Note: the PDK is modified. The flow below ran on IHP SG13G2 with a modified .lib file, in which the cells' delays, pin capacitances and power were randomly rescaled. The results are therefore not those of the original IHP SG13G2. The other PDK files (.lef, .gds, wire RC) are unchanged.

`src/rtl/lstm_seq_pkg.sv`:
```
// Shared types and helpers for the LSTM sequence controller.
//   seq_state_t    : controller FSM encoding (IDLE, INIT, FEED, WAIT, DRAIN)
//   lstm_seq_len_w : width of the length/count fields for a given MAX_LEN
package lstm_seq_pkg;

  typedef enum logic [2:0] {
    IDLE  = 3'd0,
    INIT  = 3'd1,
    FEED  = 3'd2,
    WAIT  = 3'd3,
    DRAIN = 3'd4
  } seq_state_t;

  // Enough bits to hold MAX_LEN itself, not just MAX_LEN-1.
  function automatic int unsigned lstm_seq_len_w(input int unsigned max_len);
    return $clog2(max_len + 1);
  endfunction

endpackage

```
`src/rtl/lstm_seq_watchdog.sv`:
```
// Counts consecutive enabled cycles and flags the LIMIT-th one.
//   clk, rst : clock, asynchronous active-low reset
//   clear    : synchronous counter clear (has priority over enable)
//   enable   : count this cycle
//   expired  : high during the LIMIT-th consecutive enabled cycle
module lstm_seq_watchdog #(
  parameter int unsigned LIMIT = 1024
) (
  input  logic clk,
  input  logic rst,
  input  logic clear,
  input  logic enable,
  output logic expired
);

  localparam int unsigned CNT_W = $clog2(LIMIT + 1);

  logic [CNT_W-1:0] cnt_q;

  always_ff @(posedge clk or negedge rst) begin
    if (!rst) begin
      cnt_q <= '0;
    end else if (clear) begin
      cnt_q <= '0;
    end else if (enable) begin
      cnt_q <= cnt_q + CNT_W'(1);
    end
  end

  assign expired = enable && !clear && (cnt_q == CNT_W'(LIMIT - 1));

endmodule

```
`src/rtl/lstm_seq_ctrl.sv`:
```
// Sequencer in front of the lstm_layers stack. Zeroes per-layer C/h state at
// each sequence start, then issues seq_len samples one at a time, waiting for
// the stack's y before the next issue, and returns every y on a valid/ready
// stream with m_last on the final element.
// Optional feature macro: LSTM_SEQ_TIMEOUT_EN (WAIT watchdog, sticky timeout_err).
// Ports:
//   clk, rst                 clock, asynchronous active-low reset
//   start, seq_len, busy     sequence control / status
//   s_data/s_valid/s_ready   input sample stream
//   m_data/m_last/m_valid/m_ready  result stream
//   lstm_ready               layer-0 ready from the stack
//   C_in/C_in_valid, h_in/h_in_valid  state zeroing towards the stack
//   x_in/x_in_valid          sample towards the stack (one-cycle strobe)
//   y_out/y_valid            stack result
//   timeout_err              sticky watchdog flag (0 without the macro)
module lstm_seq_ctrl
  import lstm_seq_pkg::*;
#(
  parameter int unsigned LAYERS  = 3,
  parameter int unsigned WIDTH   = 16,
  parameter int unsigned MAX_LEN = 256,
  parameter int unsigned TIMEOUT = 1024,
  parameter int unsigned LEN_W   = lstm_seq_len_w(MAX_LEN)
) (
  input  logic                    clk,
  input  logic                    rst,
  input  logic                    start,
  input  logic [LEN_W-1:0]        seq_len,
  output logic                    busy,
  input  logic [WIDTH-1:0]        s_data,
  input  logic                    s_valid,
  output logic                    s_ready,
  output logic [WIDTH-1:0]        m_data,
  output logic                    m_last,
  output logic                    m_valid,
  input  logic                    m_ready,
  input  logic                    lstm_ready,
  output logic [LAYERS*WIDTH-1:0] C_in,
  output logic [LAYERS-1:0]       C_in_valid,
  output logic [LAYERS*WIDTH-1:0] h_in,
  output logic [LAYERS-1:0]       h_in_valid,
  output logic [WIDTH-1:0]        x_in,
  output logic                    x_in_valid,
  input  logic [WIDTH-1:0]        y_out,
  input  logic                    y_valid,
  output logic                    timeout_err
);

  seq_state_t       state_q, state_d;
  logic [LEN_W-1:0] len_q, len_d;
  logic [LEN_W-1:0] cnt_q, cnt_d;
  logic [WIDTH-1:0] x_data_q, x_data_d;
  logic             x_valid_q, x_valid_d;
  logic [WIDTH-1:0] m_data_q, m_data_d;
  logic             m_valid_q, m_valid_d;
  logic             m_last_q, m_last_d;

  logic start_accept;
  logic issue;
  logic last_elem;
  logic wd_expired;

  assign start_accept = (state_q == IDLE) && start && (seq_len != '0);
  // Issue is gated by ~m_valid so a new y can never overwrite an unread one.
  assign s_ready      = (state_q == FEED) && lstm_ready && !m_valid_q;
  assign issue        = s_valid && s_ready;
  assign last_elem    = (cnt_q == len_q - LEN_W'(1));

  always_comb begin
    state_d   = state_q;
    len_d     = len_q;
    cnt_d     = cnt_q;
    x_data_d  = x_data_q;
    x_valid_d = 1'b0;
    m_data_d  = m_data_q;
    m_valid_d = m_valid_q;
    m_last_d  = m_last_q;

    if (m_valid_q && m_ready) begin
      m_valid_d = 1'b0;
      m_last_d  = 1'b0;
    end

    unique case (state_q)
      IDLE: begin
        if (start_accept) begin
          len_d   = seq_len;
          cnt_d   = '0;
          state_d = INIT;
        end
      end
      INIT: state_d = FEED;
      FEED: begin
        if (issue) begin
          x_data_d  = s_data;
          x_valid_d = 1'b1;
          state_d   = WAIT;
        end
      end
      WAIT: begin
        // A capture overrides a same-cycle m handshake clear above.
        if (y_valid) begin
          m_data_d  = y_out;
          m_valid_d = 1'b1;
          m_last_d  = last_elem;
          cnt_d     = cnt_q + LEN_W'(1);
          state_d   = last_elem ? DRAIN : FEED;
        end else if (wd_expired) begin
          state_d = IDLE;
        end
      end
      DRAIN: begin
        if (m_valid_q && m_ready) state_d = IDLE;
      end
      default: state_d = IDLE;
    endcase
  end

  always_ff @(posedge clk or negedge rst) begin
    if (!rst) begin
      state_q   <= IDLE;
      len_q     <= '0;
      cnt_q     <= '0;
      x_data_q  <= '0;
      x_valid_q <= 1'b0;
      m_data_q  <= '0;
      m_valid_q <= 1'b0;
      m_last_q  <= 1'b0;
    end else begin
      state_q   <= state_d;
      len_q     <= len_d;
      cnt_q     <= cnt_d;
      x_data_q  <= x_data_d;
      x_valid_q <= x_valid_d;
      m_data_q  <= m_data_d;
      m_valid_q <= m_valid_d;
      m_last_q  <= m_last_d;
    end
  end

`ifdef LSTM_SEQ_TIMEOUT_EN
  logic wd_enable;
  logic timeout_err_q;

  assign wd_enable = (state_q == WAIT) && !y_valid;

  lstm_seq_watchdog #(
    .LIMIT(TIMEOUT)
  ) u_watchdog (
    .clk    (clk),
    .rst    (rst),
    .clear  (!wd_enable),
    .enable (wd_enable),
    .expired(wd_expired)
  );

  always_ff @(posedge clk or negedge rst) begin
    if (!rst) begin
      timeout_err_q <= 1'b0;
    end else if (start_accept) begin
      timeout_err_q <= 1'b0;
    end else if (wd_expired) begin
      timeout_err_q <= 1'b1;
    end
  end

  assign timeout_err = timeout_err_q;
`else
  assign wd_expired  = 1'b0;
  assign timeout_err = 1'b0;
`endif

  assign busy       = (state_q != IDLE);
  assign C_in       = '0;
  assign h_in       = '0;
  assign C_in_valid = {LAYERS{state_q == INIT}};
  assign h_in_valid = {LAYERS{state_q == INIT}};
  assign x_in       = x_data_q;
  assign x_in_valid = x_valid_q;
  assign m_data     = m_data_q;
  assign m_valid    = m_valid_q;
  assign m_last     = m_last_q;

endmodule

```
`config.mk`:
```
export PLATFORM = ihp-sg13g2
export DESIGN_NAME = lstm_seq_ctrl
export DESIGN_NICKNAME = d
export VERILOG_FILES = /design/src/rtl/lstm_seq_pkg.sv /design/src/rtl/lstm_seq_watchdog.sv /design/src/rtl/lstm_seq_ctrl.sv
export SDC_FILE = /design/constraint.sdc
export NUM_CORES = 1
export LEC_CHECK = 0
export ABC_AREA = 1
export ABC_CLOCK_PERIOD_IN_PS = 1190
export BUFFER_PORTS_ARGS = -buffer_cell sg13g2_buf_2
export CORE_ASPECT_RATIO = 0.75
export CORE_MARGIN = 25
export CORE_UTILIZATION = 42
export CTS_CLUSTER_DIAMETER = 120
export DETAILED_ROUTE_END_ITERATION = 8
export GPL_ROUTABILITY_DRIVEN = 0
export LIB_FILES = /design/modified/sg13g2_stdcell_typ_1p20V_25C.lib
export PLACE_DENSITY = 0.79
export REMOVE_ABC_BUFFERS = 1
export SYNTH_ARGS = -nofsm -noshare
export SYNTH_HDL_FRONTEND = slang
export SYNTH_SLANG_ARGS = --single-unit
```
`constraint.sdc`:
```
create_clock -name clk -period 1.19 [get_ports clk]
set_input_delay 0.357 -clock clk [delete_from_list [all_inputs] [get_ports clk]]
set_output_delay 0.357 -clock clk [all_outputs]
set_load 0.03 [all_outputs]
```
`ihp-sg13g2_excerpts/config.mk`:
```
# Excerpt of ihp-sg13g2/config.mk
# A value set with ?= is a default, which the design's own settings replace.
export DONT_USE_CELLS += \
sg13g2_lgcp_1 \
sg13g2_sighold \
sg13g2_slgcp_1 \
sg13g2_dfrbp_2
export MIN_ROUTING_LAYER    ?= Metal2
export MAX_ROUTING_LAYER    ?= Metal5
```
`ihp-sg13g2_excerpts/tech.lef`:
```
# Excerpt of ihp-sg13g2/lef/sg13g2_tech.lef
LAYER Metal1
  TYPE ROUTING ;
  DIRECTION HORIZONTAL ;
  PITCH 0.42 ;
  WIDTH 0.16 ;
END Metal1
LAYER Metal2
  TYPE ROUTING ;
  DIRECTION VERTICAL ;
  PITCH 0.48 ;
  WIDTH 0.20 ;
END Metal2
LAYER Metal3
  TYPE ROUTING ;
  DIRECTION HORIZONTAL ;
  PITCH 0.42 ;
  WIDTH 0.20 ;
END Metal3
LAYER Metal4
  TYPE ROUTING ;
  DIRECTION VERTICAL ;
  PITCH 0.48 ;
  WIDTH 0.20 ;
END Metal4
LAYER Metal5
  TYPE ROUTING ;
  DIRECTION HORIZONTAL ;
  PITCH 0.42 ;
  WIDTH 0.20 ;
END Metal5
# Excerpt of ihp-sg13g2/lef/sg13g2_stdcell.lef
SITE CoreSite
  CLASS CORE ;
  SIZE 0.48 BY 3.78 ;
END CoreSite
```
`ihp-sg13g2_excerpts/setRC.tcl`:
```
# Excerpt of ihp-sg13g2/setRC.tcl
# Resistance in kohm and capacitance in pF, per um of wire. Final timing uses extracted values instead.
set_layer_rc -layer Metal2 -resistance 2.53519E-03 -capacitance 1.69121E-04
set_layer_rc -layer Metal3 -resistance 1.54329E-03 -capacitance 1.82832E-04
set_layer_rc -layer Metal4 -resistance 6.31424E-04 -capacitance 1.66454E-04
set_layer_rc -layer Metal5 -resistance 6.84051E-04 -capacitance 8.57431E-05
set_wire_rc -signal -resistance 2.07259E-03 -capacitance 1.73072E-04
set_wire_rc -clock -resistance 2.48603E-03 -capacitance 1.44812E-04
```
`ihp-sg13g2_excerpts/modified/cells.lib`:
```
/* modified .lib (not the original values) */
/* An excerpt, not the whole library; the values are the modified ones that the flow read. Cells:
   for some kinds of gate, the type with the most total area after synthesis (run 1). Some cells of
   the worst setup path after layout (run 1) are included. Delay tables are given for some arcs of
   that path, cut to the rows and columns near its slews and loads. Of an arc's conditions, only
   those that set its delay on the path are kept. The other tables are samples, cut to their first
   index points. Other cells, attributes and tables are omitted. */
/* /design/modified/sg13g2_stdcell_typ_1p20V_25C.lib (modified) */
library (sg13g2_stdcell_typ_1p20V_25C) {
  delay_model : table_lookup;
  capacitive_load_unit (1,pf);
  leakage_power_unit : "1pW";
  time_unit : "1ns";
  voltage_unit : "1V";
  nom_voltage : 1.2;
  power_lut_template (POWER_7x7ds1) {
    variable_1 : input_transition_time;
    variable_2 : total_output_net_capacitance;
  }
  lu_table_template (TIMING_DELAY_7x7ds1) {
    variable_1 : input_net_transition;
    variable_2 : total_output_net_capacitance;
  }
  power_lut_template (passive_POWER_7x1ds1) {
    variable_1 : input_transition_time;
  }
  cell (sg13g2_a21oi_1) {
    area : 9.072;
    cell_leakage_power : 239.257;
    pin (Y) {
      direction : "output";
      function : "!((A1*A2)+B1)";
    }
    pin (A1) {
      direction : "input";
      capacitance : 0.0022303;
    }
    pin (A2) {
      direction : "input";
      capacitance : 0.00225662;
    }
    pin (B1) {
      direction : "input";
      capacitance : 0.00212993;
    }
  }
  cell (sg13g2_a21oi_2) {
    area : 14.5152;
    pin (Y) {
      direction : "output";
      function : "!((A1*A2)+B1)";
      timing () {
        related_pin : "B1";
        timing_sense : negative_unate;
        timing_type : combinational;
        when : "(A1 * !A2)";
        cell_rise (TIMING_DELAY_7x7ds1) {
          index_1 ("0.0186, 0.0966, 0.174");
          index_2 ("0.001, 0.0468");
          values ( \
            "0.0381892, 0.168338", \
            "0.0627516, 0.201812", \
            "0.0771105, 0.234018" \
          );
        }
      }
    }
    pin (A1) {
      direction : "input";
      capacitance : 0.00430165;
    }
    pin (A2) {
      direction : "input";
      capacitance : 0.00449941;
    }
    pin (B1) {
      direction : "input";
      capacitance : 0.00417368;
    }
  }
  cell (sg13g2_and2_1) {
    area : 9.072;
    cell_leakage_power : 334.392;
    pin (X) {
      direction : "output";
      function : "(A*B)";
      timing () {
        related_pin : "A";
        timing_sense : positive_unate;
        timing_type : combinational;
        cell_rise (TIMING_DELAY_7x7ds1) {
          index_1 ("0.0186, 0.0966");
          index_2 ("0.001, 0.0234, 0.039");
          values ( \
            "0.0623196, 0.126977, 0.168058", \
            "0.092578, 0.15815, 0.19916" \
          );
        }
      }
    }
    pin (A) {
      direction : "input";
      capacitance : 0.00246628;
    }
    pin (B) {
      direction : "input";
      capacitance : 0.00246004;
    }
  }
  cell (sg13g2_buf_1) {
    area : 7.2576;
    cell_leakage_power : 261.451;
    pin (X) {
      direction : "output";
      function : "A";
      internal_power () {
        related_pin : "A";
        rise_power (POWER_7x7ds1) {
          index_1 ("0.0186, 0.0966");
          index_2 ("0.001, 0.0234");
          values ( \
            "0.00342865, 0.00367465", \
            "0.00326583, 0.00346747" \
          );
        }
      }
    }
    pin (A) {
      direction : "input";
      capacitance : 0.00174281;
    }
  }
  cell (sg13g2_buf_2) {
    area : 9.072;
    pin (X) {
      direction : "output";
      function : "A";
      timing () {
        related_pin : "A";
        timing_sense : positive_unate;
        timing_type : combinational;
        cell_rise (TIMING_DELAY_7x7ds1) {
          index_1 ("0.0186, 0.0966");
          index_2 ("0.001, 0.0468, 0.078");
          values ( \
            "0.0493401, 0.111058, 0.149571", \
            "0.0822874, 0.144956, 0.183427" \
          );
        }
      }
    }
    pin (A) {
      direction : "input";
      capacitance : 0.00201683;
    }
  }
  cell (sg13g2_dfrbpq_1) {
    area : 48.9888;
    cell_leakage_power : 786.195;
    pin (Q) {
      direction : "output";
      function : "IQ";
    }
    pin (CLK) {
      direction : "input";
      capacitance : 0.00279738;
      internal_power () {
        rise_power (passive_POWER_7x1ds1) {
          index_1 ("0.0186, 0.0966, 0.174");
          values ( \
            "0.00651761, 0.00628969, 0.00630527" \
          );
        }
      }
    }
    pin (D) {
      direction : "input";
      capacitance : 0.00143382;
    }
    pin (RESET_B) {
      direction : "input";
      capacitance : 0.00513753;
    }
    ff (IQ,IQN) {
      clear : "RESET_B'";
      clocked_on : "CLK";
      next_state : "D";
    }
  }
  cell (sg13g2_dfrbpq_2) {
    area : 50.8032;
    pin (Q) {
      direction : "output";
      function : "IQ";
      timing () {
        related_pin : "CLK";
        timing_sense : non_unate;
        timing_type : rising_edge;
        cell_fall (TIMING_DELAY_7x7ds1) {
          index_1 ("0.0186, 0.0966, 0.174");
          index_2 ("0.001, 0.0468");
          values ( \
            "0.213499, 0.293336", \
            "0.261597, 0.341343", \
            "0.294001, 0.37374" \
          );
        }
      }
    }
    pin (CLK) {
      direction : "input";
      capacitance : 0.00280685;
    }
    pin (D) {
      direction : "input";
      capacitance : 0.00143751;
    }
    pin (RESET_B) {
      direction : "input";
      capacitance : 0.00518203;
    }
    ff (IQ,IQN) {
      clear : "RESET_B'";
      clocked_on : "CLK";
      next_state : "D";
    }
  }
  cell (sg13g2_inv_1) {
    area : 5.4432;
    cell_leakage_power : 108.996;
    pin (Y) {
      direction : "output";
      function : "!(A)";
      timing () {
        related_pin : "A";
        timing_sense : negative_unate;
        timing_type : combinational;
        cell_rise (TIMING_DELAY_7x7ds1) {
          index_1 ("0.0186, 0.0966");
          index_2 ("0.001, 0.0234");
          values ( \
            "0.0180969, 0.0747093", \
            "0.0350534, 0.112094" \
          );
        }
      }
    }
    pin (A) {
      direction : "input";
      capacitance : 0.00252336;
    }
  }
  cell (sg13g2_mux2_1) {
    area : 18.144;
    cell_leakage_power : 426.166;
    pin (X) {
      direction : "output";
      function : "(!S*A0)+(S*A1)";
      timing () {
        related_pin : "A0";
        timing_sense : positive_unate;
        timing_type : combinational;
        cell_rise (TIMING_DELAY_7x7ds1) {
          index_1 ("0.0186, 0.0966, 0.174");
          index_2 ("0.001, 0.0234");
          values ( \
            "0.0660981, 0.125182", \
            "0.0958103, 0.155173", \
            "0.116029, 0.176139" \
          );
        }
      }
      internal_power () {
        related_pin : "S";
        rise_power (POWER_7x7ds1) {
          index_1 ("0.0186, 0.0966");
          index_2 ("0.001, 0.0234, 0.039");
          values ( \
            "0.00726142, 0.0075659, 0.0075879", \
            "0.00718834, 0.00747738, 0.0075241" \
          );
        }
      }
    }
    pin (A0) {
      direction : "input";
      capacitance : 0.00214102;
    }
    pin (A1) {
      direction : "input";
      capacitance : 0.00222115;
    }
    pin (S) {
      direction : "input";
      capacitance : 0.00388874;
    }
  }
  cell (sg13g2_nand2_1) {
    area : 7.2576;
    cell_leakage_power : 130.805;
    pin (Y) {
      direction : "output";
      function : "!(A*B)";
    }
    pin (A) {
      direction : "input";
      capacitance : 0.00265506;
    }
    pin (B) {
      direction : "input";
      capacitance : 0.00273987;
    }
  }
  cell (sg13g2_nand4_1) {
    area : 10.8864;
    pin (Y) {
      direction : "output";
      function : "!(A*B*C*D)";
      timing () {
        related_pin : "A";
        timing_sense : negative_unate;
        timing_type : combinational;
        cell_fall (TIMING_DELAY_7x7ds1) {
          index_1 ("0.0186, 0.0966, 0.174");
          index_2 ("0.001, 0.0234, 0.039");
          values ( \
            "0.066285, 0.274004, 0.416109", \
            "0.0966092, 0.312621, 0.455259", \
            "0.117975, 0.351184, 0.49472" \
          );
        }
      }
    }
    pin (A) {
      direction : "input";
      capacitance : 0.00264135;
    }
    pin (B) {
      direction : "input";
      capacitance : 0.00276951;
    }
    pin (C) {
      direction : "input";
      capacitance : 0.00278674;
    }
    pin (D) {
      direction : "input";
      capacitance : 0.00275939;
    }
  }
  cell (sg13g2_nor2_2) {
    area : 10.8864;
    cell_leakage_power : 364.894;
    pin (Y) {
      direction : "output";
      function : "!(A+B)";
      timing () {
        related_pin : "B";
        timing_sense : negative_unate;
        timing_type : combinational;
        cell_rise (TIMING_DELAY_7x7ds1) {
          index_1 ("0.0186, 0.0966, 0.174");
          index_2 ("0.001, 0.0234");
          values ( \
            "0.0444171, 0.142024", \
            "0.0737664, 0.190536", \
            "0.0888688, 0.231107" \
          );
        }
      }
    }
    pin (A) {
      direction : "input";
      capacitance : 0.00499086;
    }
    pin (B) {
      direction : "input";
      capacitance : 0.00481972;
    }
  }
  cell (sg13g2_o21ai_1) {
    area : 9.072;
    cell_leakage_power : 219.087;
    pin (Y) {
      direction : "output";
      function : "!((A1+A2)*B1)";
      timing () {
        related_pin : "A2";
        timing_sense : negative_unate;
        timing_type : combinational;
        cell_rise (TIMING_DELAY_7x7ds1) {
          index_1 ("0.0186, 0.0966, 0.174");
          index_2 ("0.001, 0.0234");
          values ( \
            "0.0479567, 0.177418", \
            "0.0720759, 0.206633", \
            "0.0890044, 0.235172" \
          );
        }
      }
    }
    pin (A1) {
      direction : "input";
      capacitance : 0.00269724;
    }
    pin (A2) {
      direction : "input";
      capacitance : 0.00267248;
    }
    pin (B1) {
      direction : "input";
      capacitance : 0.0025677;
    }
  }
  cell (sg13g2_tielo) {
    area : 7.2576;
    cell_leakage_power : 77.5163;
    pin (L_LO) {
      direction : "output";
      function : "0";
    }
  }
  cell (sg13g2_xnor2_1) {
    area : 14.5152;
    cell_leakage_power : 370.057;
    pin (Y) {
      direction : "output";
      function : "!(A^B)";
      timing () {
        related_pin : "A";
        timing_sense : non_unate;
        timing_type : combinational;
        cell_rise (TIMING_DELAY_7x7ds1) {
          index_1 ("0.0186, 0.0966");
          index_2 ("0.001, 0.0234, 0.039");
          values ( \
            "0.0505884, 0.173366, 0.257003", \
            "0.0762022, 0.203282, 0.287257" \
          );
        }
      }
    }
    pin (A) {
      direction : "input";
      capacitance : 0.00404769;
    }
    pin (B) {
      direction : "input";
      capacitance : 0.00366358;
    }
  }
}
```
The following results are with the modified .lib, not the original.
* Word level (Yosys, flattened, before mapping) *
Index checks and enable logic that the tools add are counted.

operators by class
  reductions and logical operators = 16
  mux-type cells = 17
  equal/unequal tests = 9
  add/subtract/negate cells = 2

operators by type and width
  kind                 count
  $mux 9               2
  $pmux 9 s2           1
  $mux 3               5
  $pmux 3 s5           1
  $add 9x1->9 const B  1
  $eq 9x9->1           1
  $reduce_bool 9->1    1
  $sub 9x1->9 const B  1
  $mux 1               8
  $ne 2x2->1 const B   4
  $eq 3x2->1 const B   2
  $logic_and 1x1->1    6
  $reduce_and 2->1     3
  $reduce_and 4->1     1
  $eq 3x1->1 const B   1
  $eq 3x3->1 const B   1
  $logic_not 3->1      1
  $reduce_and 3->1     1
  $reduce_bool 3->1    1
  $reduce_bool 2->1    1
  $logic_not 1->1      1

storage, ports and cells
  register bits = 56
  word-level logic and storage cells = 52
  output and inout port bits = 140

* Logic depth before layout (Yosys ltp) *
Gate-level depths: netlist (run 1).

  depth in word-level cells = 6
  depth in mapped cells = 13
  mapped depth without buffers = 13

* Worst setup path before layout (run 1) *
No wires, ideal clock.

  path kind = reg2out
  start = register state_q[1]
  end = output port C_in_valid[1]
  data arrival time = 1.095 ns
  data required time = 0.833 ns
  path slack = -0.262 ns
  cell stages (with the launch flop) = 3
  path through = dfrbpq_1 nor3_1 buf_1

between the ends
  cells in the longest elaborated chain, start to end = 1

RTL lines
  what                      line                  RTL
  start: declaration        lstm_seq_ctrl.sv:49   seq_state_t state_q, state_d;
  start signal: assignment  lstm_seq_ctrl.sv:130  state_q <= state_d;
  $eq 3x1->1                lstm_seq_ctrl.sv:176  assign C_in_valid = {LAYERS{state_q == INIT}};
  end: declaration          lstm_seq_ctrl.sv:39   output logic [LAYERS-1:0] C_in_valid,

No other way between the ends.

* Worst setup path in the final report (run 1) *
  start = register len_q[0]
  end = register m_last_q, in the netlist m_last

between the ends
  cells in the longest elaborated chain, start to end = 4

RTL lines
  what                      line                  RTL
  start: declaration        lstm_seq_ctrl.sv:50   logic [LEN_W-1:0] len_q, len_d;
  start signal: assignment  lstm_seq_ctrl.sv:131  len_q <= len_d;
  $sub 9x1->9               lstm_seq_ctrl.sv:67   assign last_elem = (cnt_q == len_q - LEN_W'(1));
  $eq 9x9->1                lstm_seq_ctrl.sv:67
  $mux 1                    lstm_seq_ctrl.sv:102  if (y_valid) begin
  $mux 1                    lstm_seq_ctrl.sv:84   unique case (state_q)
  net m_last_d              lstm_seq_ctrl.sv:56   logic m_last_q, m_last_d;
  end signal: assignment    lstm_seq_ctrl.sv:137  m_last_q <= m_last_d;
  end: declaration          lstm_seq_ctrl.sv:56

The timed path passes the listed nets, and every way through them passes these cells.
A chain may end at the register's enable or synchronous reset.

* Use of the excerpt's cells after synthesis (run 1) *
cells by type
  library cell     count  area of all instances (µm²)
  dfrbpq_1         56     2743.4
  buf_1            104    754.8
  mux2_1           34     616.9
  nand2_1          34     246.8
  o21ai_1          25     226.8
  inv_1            41     223.2
  xnor2_1          12     174.2
  a21oi_1          12     108.9
  nor2_2           8      87.1
  nand4_1          2      21.8
  buf_2            2      18.1
  a21oi_2          1      14.5
  and2_1           1      9.1
  tielo            1      7.3
  other types (9)  39     357.4
  total            372    5610.1

* Cell delays on the worst setup path of the routed design (run 1) *
Extracted parasitics: loads include the wires, and delays are computed at the effective capacitance, not at the whole load.

start of the path
  path kind = reg2reg
  clock arrival at the launching flip-flop = 0.1917 ns

arc by arc
  library cell  arc       transitions   wire delay to the input (ns)  slew at the input (ns)  load (pF)  arc delay (ns)
  dfrbpq_2      CLK -> Q  rise -> fall  0.0000                        0.0460                  0.0132     0.2517
  nor2_2        A -> Y    fall -> rise  0.0001                        0.0428                  0.0118     0.1140
  nand4_1       A -> Y    rise -> fall  0.0002                        0.0961                  0.0046     0.1315
  buf_2         A -> X    fall -> fall  0.0000                        0.1115                  0.0110     0.1018
  nor2_2        B -> Y    fall -> rise  0.0002                        0.0283                  0.0084     0.0809
  buf_2         A -> X    rise -> rise  0.0001                        0.0760                  0.0107     0.0868
  nand3_1       A -> Y    rise -> fall  0.0002                        0.0307                  0.0061     0.0917
  inv_1         A -> Y    fall -> rise  0.0001                        0.0887                  0.0049     0.0462
  a21oi_2       B1 -> Y   rise -> fall  0.0000                        0.0356                  0.0105     0.0348
  a21oi_2       B1 -> Y   fall -> rise  0.0001                        0.0536                  0.0130     0.0843
  nand2_2       A -> Y    rise -> fall  0.0002                        0.0770                  0.0076     0.0697
  o21ai_1       A2 -> Y   fall -> rise  0.0001                        0.0509                  0.0042     0.0768

at the end point
  data arrival time = 1.3632 ns
  data required time = 1.2201 ns
  path slack = -0.1431 ns

The following results are with the modified .lib, not the original.
==> flow_summary.yaml, run 1 <==
outcome:
  status: "finished, violations left"
  violations: "setup timing"
pwr:
  p_clk_share_pct: 8.3
  intPower_mw: 3.711
  seq_power_share_pct: 36.8
  switching_share_pct: 43.19
  ir_drop_mv: 8.955
  leakagePower_nw: 587.8
  switchingPower_mw: 2.822
  cellPowerDensity_mw_per_mm2: 839.7
  power_frac_comb_pct: 54.9
sta:
  min_period_over_period_pct: 112.0
  tns_ns: -1.213
  finalHoldViolations: 0
  slew-limit-headroom_pct: 92.68
  fin_hold_ws_ns: 0.3036
  drv_fanout: 0
  setup_viol: 29
  finClkSkew_ns: 0.005008
  max_slew.worst_pin.slew_ns: 0.1835
  report.final.slew_viol_count: 0
  min_period_ns: 1.333
  rsz0062_at_grt: "yes"
  max_freq_ghz: 0.7501
  layout_setup_ws_ns: -0.1431
setup_path:
  timing.rr.start: "len_q[0]"
  crit_fanout: 3
  startpoint_type: "flop"
  crit_slowest_cell: "dfrbpq_2"
  worstPathArrival_ns: 1.36
  r2r_slack_ns: -0.14
  max_stage_delay_ns: 0.25
  worst-setup-path-type: "flop to flop"
  r2r-end: "m_last"
  reg2reg_depth: 11
  crit_path_end_kind: "flop"
  required_ns: 1.22
  cp_cell_sequence: "nor2_2 > nand4_1 > buf_2 > nor2_2 > buf_2 > nand3_1 > inv_1 > a21oi_2 > a21oi_2 > nand2_2 > o21ai_1"
placement:
  io_buffers: 90
  dp_hpwl_mm: 12.09
  place_inst: 515
  place_area_sq_mm: 0.006822
cts:
  cts_tree: "done"
  path_clk_slew_ns: 0.05
  holdBufCountCts: 0
  clkLatencyLatePin_ns: 0.19
  cts.path.max_buffers: 2
  ctsRootBufferMaster: "buf_4"
  cts_sinks: 56
  cts_inserted_buffers: 9
  htree_num_levels: 3
logic_synthesis:
  synthCells: 372
  synth_seq_cells: 56
  yosys_warnings: 1
  ys_types: 23
  ys_seq_area_share_pct: 48.90
  syn_area_sq_mm: 0.005610
  avgSynthCellArea_sq_um: 15.08
routing:
  dr_total_vias: 2524
  post_drt_wl_per_cell_microns: 27.24
  routed_wl_mm: 14.93
  firstDrtPassIters: 4
  drtIter0Drc: 121
  vias_per_cell: 4.606
  antenna_left: 0
  drcViolationCount: 0
finish:
  layout_commonest_cell: "tielo"
  areaGrowthSynthToFinish_pct: 38.68
  final_cell_mix: "tielo, buf_2, buf_1"
  fin_area_sq_mm: 0.007780
  antenna_cells: 0
  instances_no_fill: 548
  utilization_pct: 59.54
  multi_input_area_sq_mm: 0.001967
  drive_gt1_share_pct: 33.94
  nNetsFinal: 598
  nFillCells: 685
  seq_area_sq_mm: 0.002754
global_route:
  grt_pass1_wl_mm: 20.45
  antenna_found_initial: 0
  first_global_vias: 2758
  grt_overflow: 0
  track_usage_pct: 6.756
  grt_max_degree: 9
floorplanning:
  pin_count: 188
  die_h_microns: 150.1
  die_w_microns: 183.5
  start_util_pct: 42.93
  fp-row-count: 26
  taps: 0
  die_area_sq_mm: 0.02753
  core_sq_mm: 0.01307
run:
  maxCapViolations: 0
hold_path:
  hold_depth: 2
  hp-class: "input pin to flop"
  worstHoldStart: "m_ready"
  min_delay_worst_endpoint: "m_valid"
[routing by layer]
metal   wire [microns]  track usage, %  share of wire [%]
Metal5              22               0               0.15
Metal4             199               0                1.3
Metal3            6105           10.76                 41
Metal2            8603           17.06                 58
[final cells by class]
| cell class | count | share of cell area [%] |
|---|---|---|
| tie cells | 97 | 9.049 |
| repair buffers | 177 | 25.14 |
| clock buffers | 9 | 1.679 |
| flip-flops and latches | 56 | 35.40 |
| multi-input cells | 164 | 25.28 |
| inverters | 45 | 3.451 |
[synth_stat cells]
master      n  area share (%)
nand3_1     9             1.5
nor2_2      8             1.6
mux2_1     34              11
dfrbpq_1   56              49
nand2_1    34             4.4
tielo       1            0.13
and2_1      1            0.16
buf_1     104              13
nand4_1     2            0.39
o21ai_1    25             4.0
a22oi_1     1            0.19
a21oi_1    12             1.9
nand2_2     7             1.4
a21oi_2     1            0.26
inv_2       4            0.52
nand3b_1    1            0.23
xor2_1      2            0.52
nor2_1     10             1.3
buf_2       2            0.32
nand2b_1    3            0.49
inv_1      41             4.0
xnor2_1    12             3.1
nor3_1      2            0.32
[power by group through the flow]
stage	registers, mW	logic (mW)	clock network, mW
2_1_floorplan	2.88	1.39	0
3_3_place_gp	2.37	2.82	0
3_5_place_dp	2.39	2.92	0
4_1_cts	2.40	3.17	0.569
5_1_grt	2.47	3.93	0.641
6_report	2.40	3.59	0.545
[critical path, delay by kind of cell, from the launching register on]
kind,cells,cell delay [ns]
buffers and inverters,3,0.24
AND/OR/NAND/NOR,5,0.48
AO/OA/AOI/OAI,3,0.19
flip-flops,1,0.25
[registers in the layout (all words and copies together) (netlist names)]
name	flops
m_data	16
x_in	16
cnt_q	9
len_q	9
state_q	3
m_last	1
m_valid	1
x_in_valid	1
[metrics by stage]
stage	total power, mW	worst slack, ns
2_1_floorplan	4.276	-1.783
3_3_place_gp	5.183	-0.1193
3_5_place_dp	5.309	-0.1813
4_1_cts	6.137	-0.1196
5_1_grt	7.034	-0.2560
6_report	6.533	-0.1431
[how the worst max path moves through the flow]
stage | slack (ns) | startpoint | depth (start not counted) | to
2_1_floorplan | -1.78 | state_q[1] | 1 | C_in_valid[0]
3_3_place_gp | -0.12 | seq_len[5] | 10 | cnt_q[4]
3_5_place_dp | -0.18 | len_q[0] | 12 | state_q[1]
4_1_cts | -0.12 | len_q[1] | 11 | m_last
5_1_grt | -0.26 | len_q[0] | 10 | m_last
6_report | -0.14 | len_q[0] | 11 | m_last
[timing repair]
item                                    4_1_cts  5_1_grt
hold endpoints to repair                      0        0
endpoints found under the setup margin       29       58
resized for setup                            50       51
pin swaps                                    11       22
cloned                                        0        0
setup buffers                                11       14
[cells by family after synthesis]
group	after synthesis	share of synthesized area, %
other	1	0.1294
DFF	56	48.90
and+or+nand+nor	77	11.64
muxes	34	11.00
AOI/OAI and AO/OA	39	6.435
xor gates and xnor gates	14	3.622
buffers and inverters	151	18.27
Note: power is estimated with default switching activity, not from simulation.
==> run 2: changes to the inputs <==
--- a/config.mk
+++ b/config.mk
@@ -12,10 +12,11 @@
 export CORE_MARGIN = 25
 export CORE_UTILIZATION = 42
 export CTS_CLUSTER_DIAMETER = 120
+export CTS_CLUSTER_SIZE = 4
 export DETAILED_ROUTE_END_ITERATION = 8
 export GPL_ROUTABILITY_DRIVEN = 0
 export LIB_FILES = /design/modified/sg13g2_stdcell_typ_1p20V_25C.lib
-export PLACE_DENSITY = 0.79
+export PLACE_DENSITY = 0.78
 export REMOVE_ABC_BUFFERS = 1
 export SYNTH_ARGS = -nofsm -noshare
 export SYNTH_HDL_FRONTEND = slang
The following results are with the modified .lib, not the original.
==> run 2 against run 1 <==
  * The run still ends with setup timing unresolved
  * Critical path depth is 1 higher
  * Sequential power hardly changed
  * Clock skew is 0.0013 ns higher
==> flow_summary.yaml, run 2 (synthesis gave the netlist of run 1 again) <==
placement:
  io_buffers: 90
  post-place-ws_ns: -0.2205
  place_area_sq_mm: 0.006853
  dp_hpwl_mm: 12.08
routing:
  routed_wl_mm: 14.52
  drcViolationCount: 0
  antenna_left: 0
  post_drt_wl_per_cell_microns: 26.26
  vias_per_cell: 4.474
  drtIter0Drc: 126
  firstDrtPassIters: 4
  dr_total_vias: 2474
floorplanning:
  pin_count: 188
  taps: 0
  die_w_microns: 183.5
  start_util_pct: 42.93
  fp-row-count: 26
  core_sq_mm: 0.01307
  die_h_microns: 150.1
  die_area_sq_mm: 0.02753
cts:
  holdBufCountCts: 0
  path_clk_slew_ns: 0.04
  clkLatencyLatePin_ns: 0.20
  cts_sinks: 56
  cts_inserted_buffers: 9
  cts_tree: "done"
  cts.path.max_buffers: 2
  ctsRootBufferMaster: "buf_4"
  htree_num_levels: 3
outcome:
  violations: "setup timing"
  status: "finished, violations left"
finish:
  antenna_cells: 0
  nNetsFinal: 603
  fin_area_sq_mm: 0.007619
  final_cell_mix: "buf_2, tielo, buf_1"
  utilization_pct: 58.30
  areaGrowthSynthToFinish_pct: 35.80
  nFillCells: 718
  drive_gt1_share_pct: 33.82
  layout_commonest_cell: "buf_2"
global_route:
  grt_overflow: 0
  first_global_vias: 2701
  antenna_found_initial: 0
  grt_use_metal3_pct: 10.58
  use_metal4_pct: 0.03355
  gr-max-usage-layer: "Metal2"
  grt_use_metal2_pct: 17.41
  grt_max_degree: 9
  track_usage_pct: 6.789
  grt_pass1_wl_mm: 20.28
sta:
  rsz0062_at_grt: "yes"
  finalHoldViolations: 0
  max_slew.worst_pin.slew_ns: 0.1868
  finClkSkew_ns: 0.006357
  min_period_over_period_pct: 114.6
  tns_ns: -1.387
  layout_setup_ws_ns: -0.1739
  slew-limit-headroom_pct: 92.55
  report.final.slew_viol_count: 0
  max_freq_ghz: 0.7332
  drv_fanout: 0
  min_period_ns: 1.364
  setup_viol: 25
hold_path:
  hp-class: "input pin to flop"
  worstHoldStart: "m_ready"
setup_path:
  worstPathArrival_ns: 1.40
  critPathTopFamily: "simple AND/OR/NAND/NOR gates"
  path_buf_inv: 2
  startpoint: "len_q[1]"
  r2r_slack_ns: -0.17
  crit_slowest_cell: "dfrbpq_2"
  startpoint_type: "flop"
  max_stage_delay_ns: 0.25
  timing.rr.start: "len_q[1]"
  worst-setup-path-type: "flop to flop"
  cp_cell_sequence: "buf_1 > xor2_1 > buf_1 > a21oi_1 > o21ai_1 > a21oi_2 > nand2_2 > nor2_2 > nand2_2 > nor2_2 > nand2_2 > o21ai_1"
  crit_path_end_kind: "flop"
  crit_fanout: 3
  timing.critical_path.mode_cell: "nand2_2"
  required_ns: 1.22
pwr:
  leakagePower_nw: 581.0
  ir_drop_mv: 7.220
  cellPowerDensity_mw_per_mm2: 829.5
run:
  maxCapViolations: 0
run 2: cell count changes in the layout (fill, tap and decap cells not counted), sizes merged:
cell,change
buf,+5
run 2: through the flow:
stage,total power [mW],cells,hold slack (ns)
3_5_place_dp,5.298,519,0.3449
5_1_grt,6.805,553,0.2920
6_report,6.320,553,0.3083
3_3_place_gp,5.177,519,0.3428
4_1_cts,6.074,548,0.3001
2_1_floorplan,4.276,362,0.3276
run 2: metal layers:
layer   wire length, microns  share of wire, %
Metal5                     0                 0
Metal3                  6143                42
Metal4                   178               1.2
Metal2                  8200                56
run 2: worst reg2reg max path, delay by kind of cell (launching register included):
kind | cells | stage delay (ns)
AOI/OAI and AO/OA | 4 | 0.28
xor gates and xnor gates | 1 | 0.11
buffers and inverters | 2 | 0.16
DFF | 1 | 0.25
and+or+nand+nor | 5 | 0.41
run 2: area by class of cell:
cell class	instances	area, sq um	share of cell area, %
flip-flops and latches	56	2754	36.15
multi-input cells	164	1947	25.55
repair buffers	182	1813	23.79
tie cells	97	704.0	9.240
inverters	45	270.3	3.548
clock buffers	9	130.6	1.715
run 2: final timing paths:
check / to / depth (start not counted)
worst max-delay path: m_last / 12
worst min-delay path: m_valid / 2
worst max register to register: m_last / 12
worst min register to register: x_in[6] / 1
max in group asynchronous: len_q[1] / 3
min in group asynchronous: x_in[12] / 1
run 2: repair_timing:
action,4_1_cts,5_1_grt
setup buffers,38,11
pin swaps,11,17
resized for setup,45,44
setup endpoints to repair,28,59
run 2: report_power, final:
part           internal, mW  switching [mW]
Sequential             2.15           0.234
Clock                 0.168           0.370
Combinational          1.27            2.12
==> run 3: changes to the inputs <==
--- a/config.mk
+++ b/config.mk
@@ -15,8 +15,9 @@
 export CTS_CLUSTER_SIZE = 4
 export DETAILED_ROUTE_END_ITERATION = 8
 export GPL_ROUTABILITY_DRIVEN = 0
+export HOLD_SLACK_MARGIN = 0.05
 export LIB_FILES = /design/modified/sg13g2_stdcell_typ_1p20V_25C.lib
-export PLACE_DENSITY = 0.78
+export PLACE_DENSITY = 0.86
 export REMOVE_ABC_BUFFERS = 1
 export SYNTH_ARGS = -nofsm -noshare
 export SYNTH_HDL_FRONTEND = slang
The following results are with the modified .lib, not the original.
==> run 3 against run 2 <==
  * The run still ends with setup timing unresolved
  * Register-to-register slack better by 0.03 ns
  * First-iteration DRC count up 9.5%
  * Clock skew increased by 0.0011 ns
==> flow_summary.yaml, run 3 (synthesis gave the netlist of run 1 again) <==
routing:
  drtIter0Drc: 138
  post_drt_wl_per_cell_microns: 25.90
  firstDrtPassIters: 4
  vias_per_cell: 4.522
  antenna_left: 0
  routed_wl_mm: 14.14
  drcViolationCount: 0
  dr_total_vias: 2469
pwr:
  ir_drop_mv: 8.759
  leakagePower_nw: 589.3
  power_mw: 6.310
  cellPowerDensity_mw_per_mm2: 838.6
cts:
  path_clk_slew_ns: 0.05
  htree_num_levels: 3
  cts_tree: "done"
  cts_sinks: 56
  holdBufCountCts: 0
  cts.path.max_buffers: 2
  ctsRootBufferMaster: "buf_4"
  clkLatencyLatePin_ns: 0.19
  cts_inserted_buffers: 9
sta:
  setup_viol: 14
  finClkSkew_ns: 0.007440
  drv_fanout: 0
  max_freq_ghz: 0.7491
  max_slew.worst_pin.slew_ns: 0.2055
  fin_hold_ws_ns: 0.2955
  rsz0062_at_grt: "yes"
  report.final.slew_viol_count: 0
  slew-limit-headroom_pct: 91.81
  finalHoldViolations: 0
  min_period_ns: 1.335
  layout_setup_ws_ns: -0.1450
  min_period_over_period_pct: 112.2
outcome:
  violations: "setup timing"
  status: "finished, violations left"
setup_path:
  timing.rr.start: "len_q[1]"
  crit_path_end_kind: "flop"
  cp_cell_sequence: "buf_8 > xor2_1 > nand2b_1 > a21oi_2 > nand2_2 > a21oi_2 > nand2_2 > nor2_2 > nand2_1 > o21ai_1 > nand2_1"
  crit_fanout: 3
  startpoint: "len_q[1]"
  startpoint_type: "flop"
  crit_slowest_cell: "dfrbpq_2"
  required_ns: 1.23
  worst-setup-path-type: "flop to flop"
  max_stage_delay_ns: 0.27
  worstPathArrival_ns: 1.38
finish:
  nFillCells: 702
  fin_area_sq_mm: 0.007524
  drive_gt1_share_pct: 33.88
  antenna_cells: 0
  areaGrowthSynthToFinish_pct: 34.12
  instances_no_fill: 546
  final_cell_mix: "tielo, buf_2, buf_1"
  seq_area_sq_mm: 0.002751
  multi_input_area_sq_mm: 0.001969
  layout_commonest_cell: "tielo"
  nNetsFinal: 596
floorplanning:
  die_h_microns: 150.1
  core_sq_mm: 0.01307
  fp-row-count: 26
  die_area_sq_mm: 0.02753
  die_w_microns: 183.5
  start_util_pct: 42.93
  pin_count: 188
  taps: 0
placement:
  place_area_sq_mm: 0.006840
  place_inst: 517
  dp_hpwl_mm: 11.93
  io_buffers: 90
hold_path:
  hp-class: "input pin to flop"
  worstHoldStart: "m_ready"
run:
  maxCapViolations: 0
global_route:
  grt_max_degree: 9
  grt_pass1_wl_mm: 19.98
  first_global_vias: 2665
  grt_overflow: 0
  antenna_found_initial: 0
  track_usage_pct: 6.641
run 3: changes by cell type in the layout (fill, tap and decap cells not counted), moves of 2 or more:
cell      delta
inv_2        -2
dfrbpq_2     -2
nand2_1      -5
dfrbpq_1     +2
nand2_2      +5
buf_2        -2
buf_1        -3
inv_1        +2
run 3: path summary, 6_finish.rpt:
path                       slack [ns]         end  depth (start not counted)
setup / recovery                -0.15  state_q[1]                         11
hold / removal                   0.30     m_valid                          2
setup reg to reg                -0.15  state_q[1]                         11
hold reg to reg                  0.36     x_in[7]                          1
max in group asynchronous        0.45    len_q[3]                          3
min in group asynchronous        0.40    cnt_q[0]                          1
run 3: cell type report:
| type | instances | area share, % |
|---|---|---|
| multi-input cells | 164 | 26.16 |
| inverters | 45 | 3.545 |
| repair buffers | 175 | 22.64 |
| flip-flops and latches | 56 | 36.56 |
| clock buffers | 9 | 1.736 |
| tie cells | 97 | 9.356 |
run 3: power breakdown:
| group | switching [mW] | internal [mW] | total (mW) |
|---|---|---|---|
| Combinational | 2.11 | 1.26 | 3.38 |
| Sequential | 0.242 | 2.15 | 2.39 |
| Clock | 0.372 | 0.168 | 0.540 |
run 3: critical path, delay by kind of cell (launching register included):
family | cells | cell delay, ns
buf+inv | 1 | 0.07
compound gates | 3 | 0.24
xor+xnor | 1 | 0.14
simple gates | 6 | 0.47
flops | 1 | 0.27
run 3: through the flow:
step	util (%)	setup slack [ns]	TNS [ns]
2_1_floorplan	-	-1.783	-20.05
3_3_place_gp	52.35	-0.1518	-1.729
3_5_place_dp	52.35	-0.2433	-3.152
4_1_cts	55.30	-0.1178	-0.8231
5_1_grt	57.58	-0.2355	-4.718
6_report	57.58	-0.1450	-0.6702
run 3: repair_timing:
item | in CTS | in global routing
setup buffers | 9 | 14
endpoints found under the setup margin | 35 | 63
resized for setup | 39 | 47
pin swaps | 5 | 18
run 3: metal layers:
layer / GRT usage [%] / up-vias / wire [microns]
Metal5: 0 / - / 31
Metal4: 0.1510 / 5 / 353
Metal3: 10.78 / 49 / 6154
Metal2: 16.34 / 1042 / 7601
Metal1: - / 1373 / -
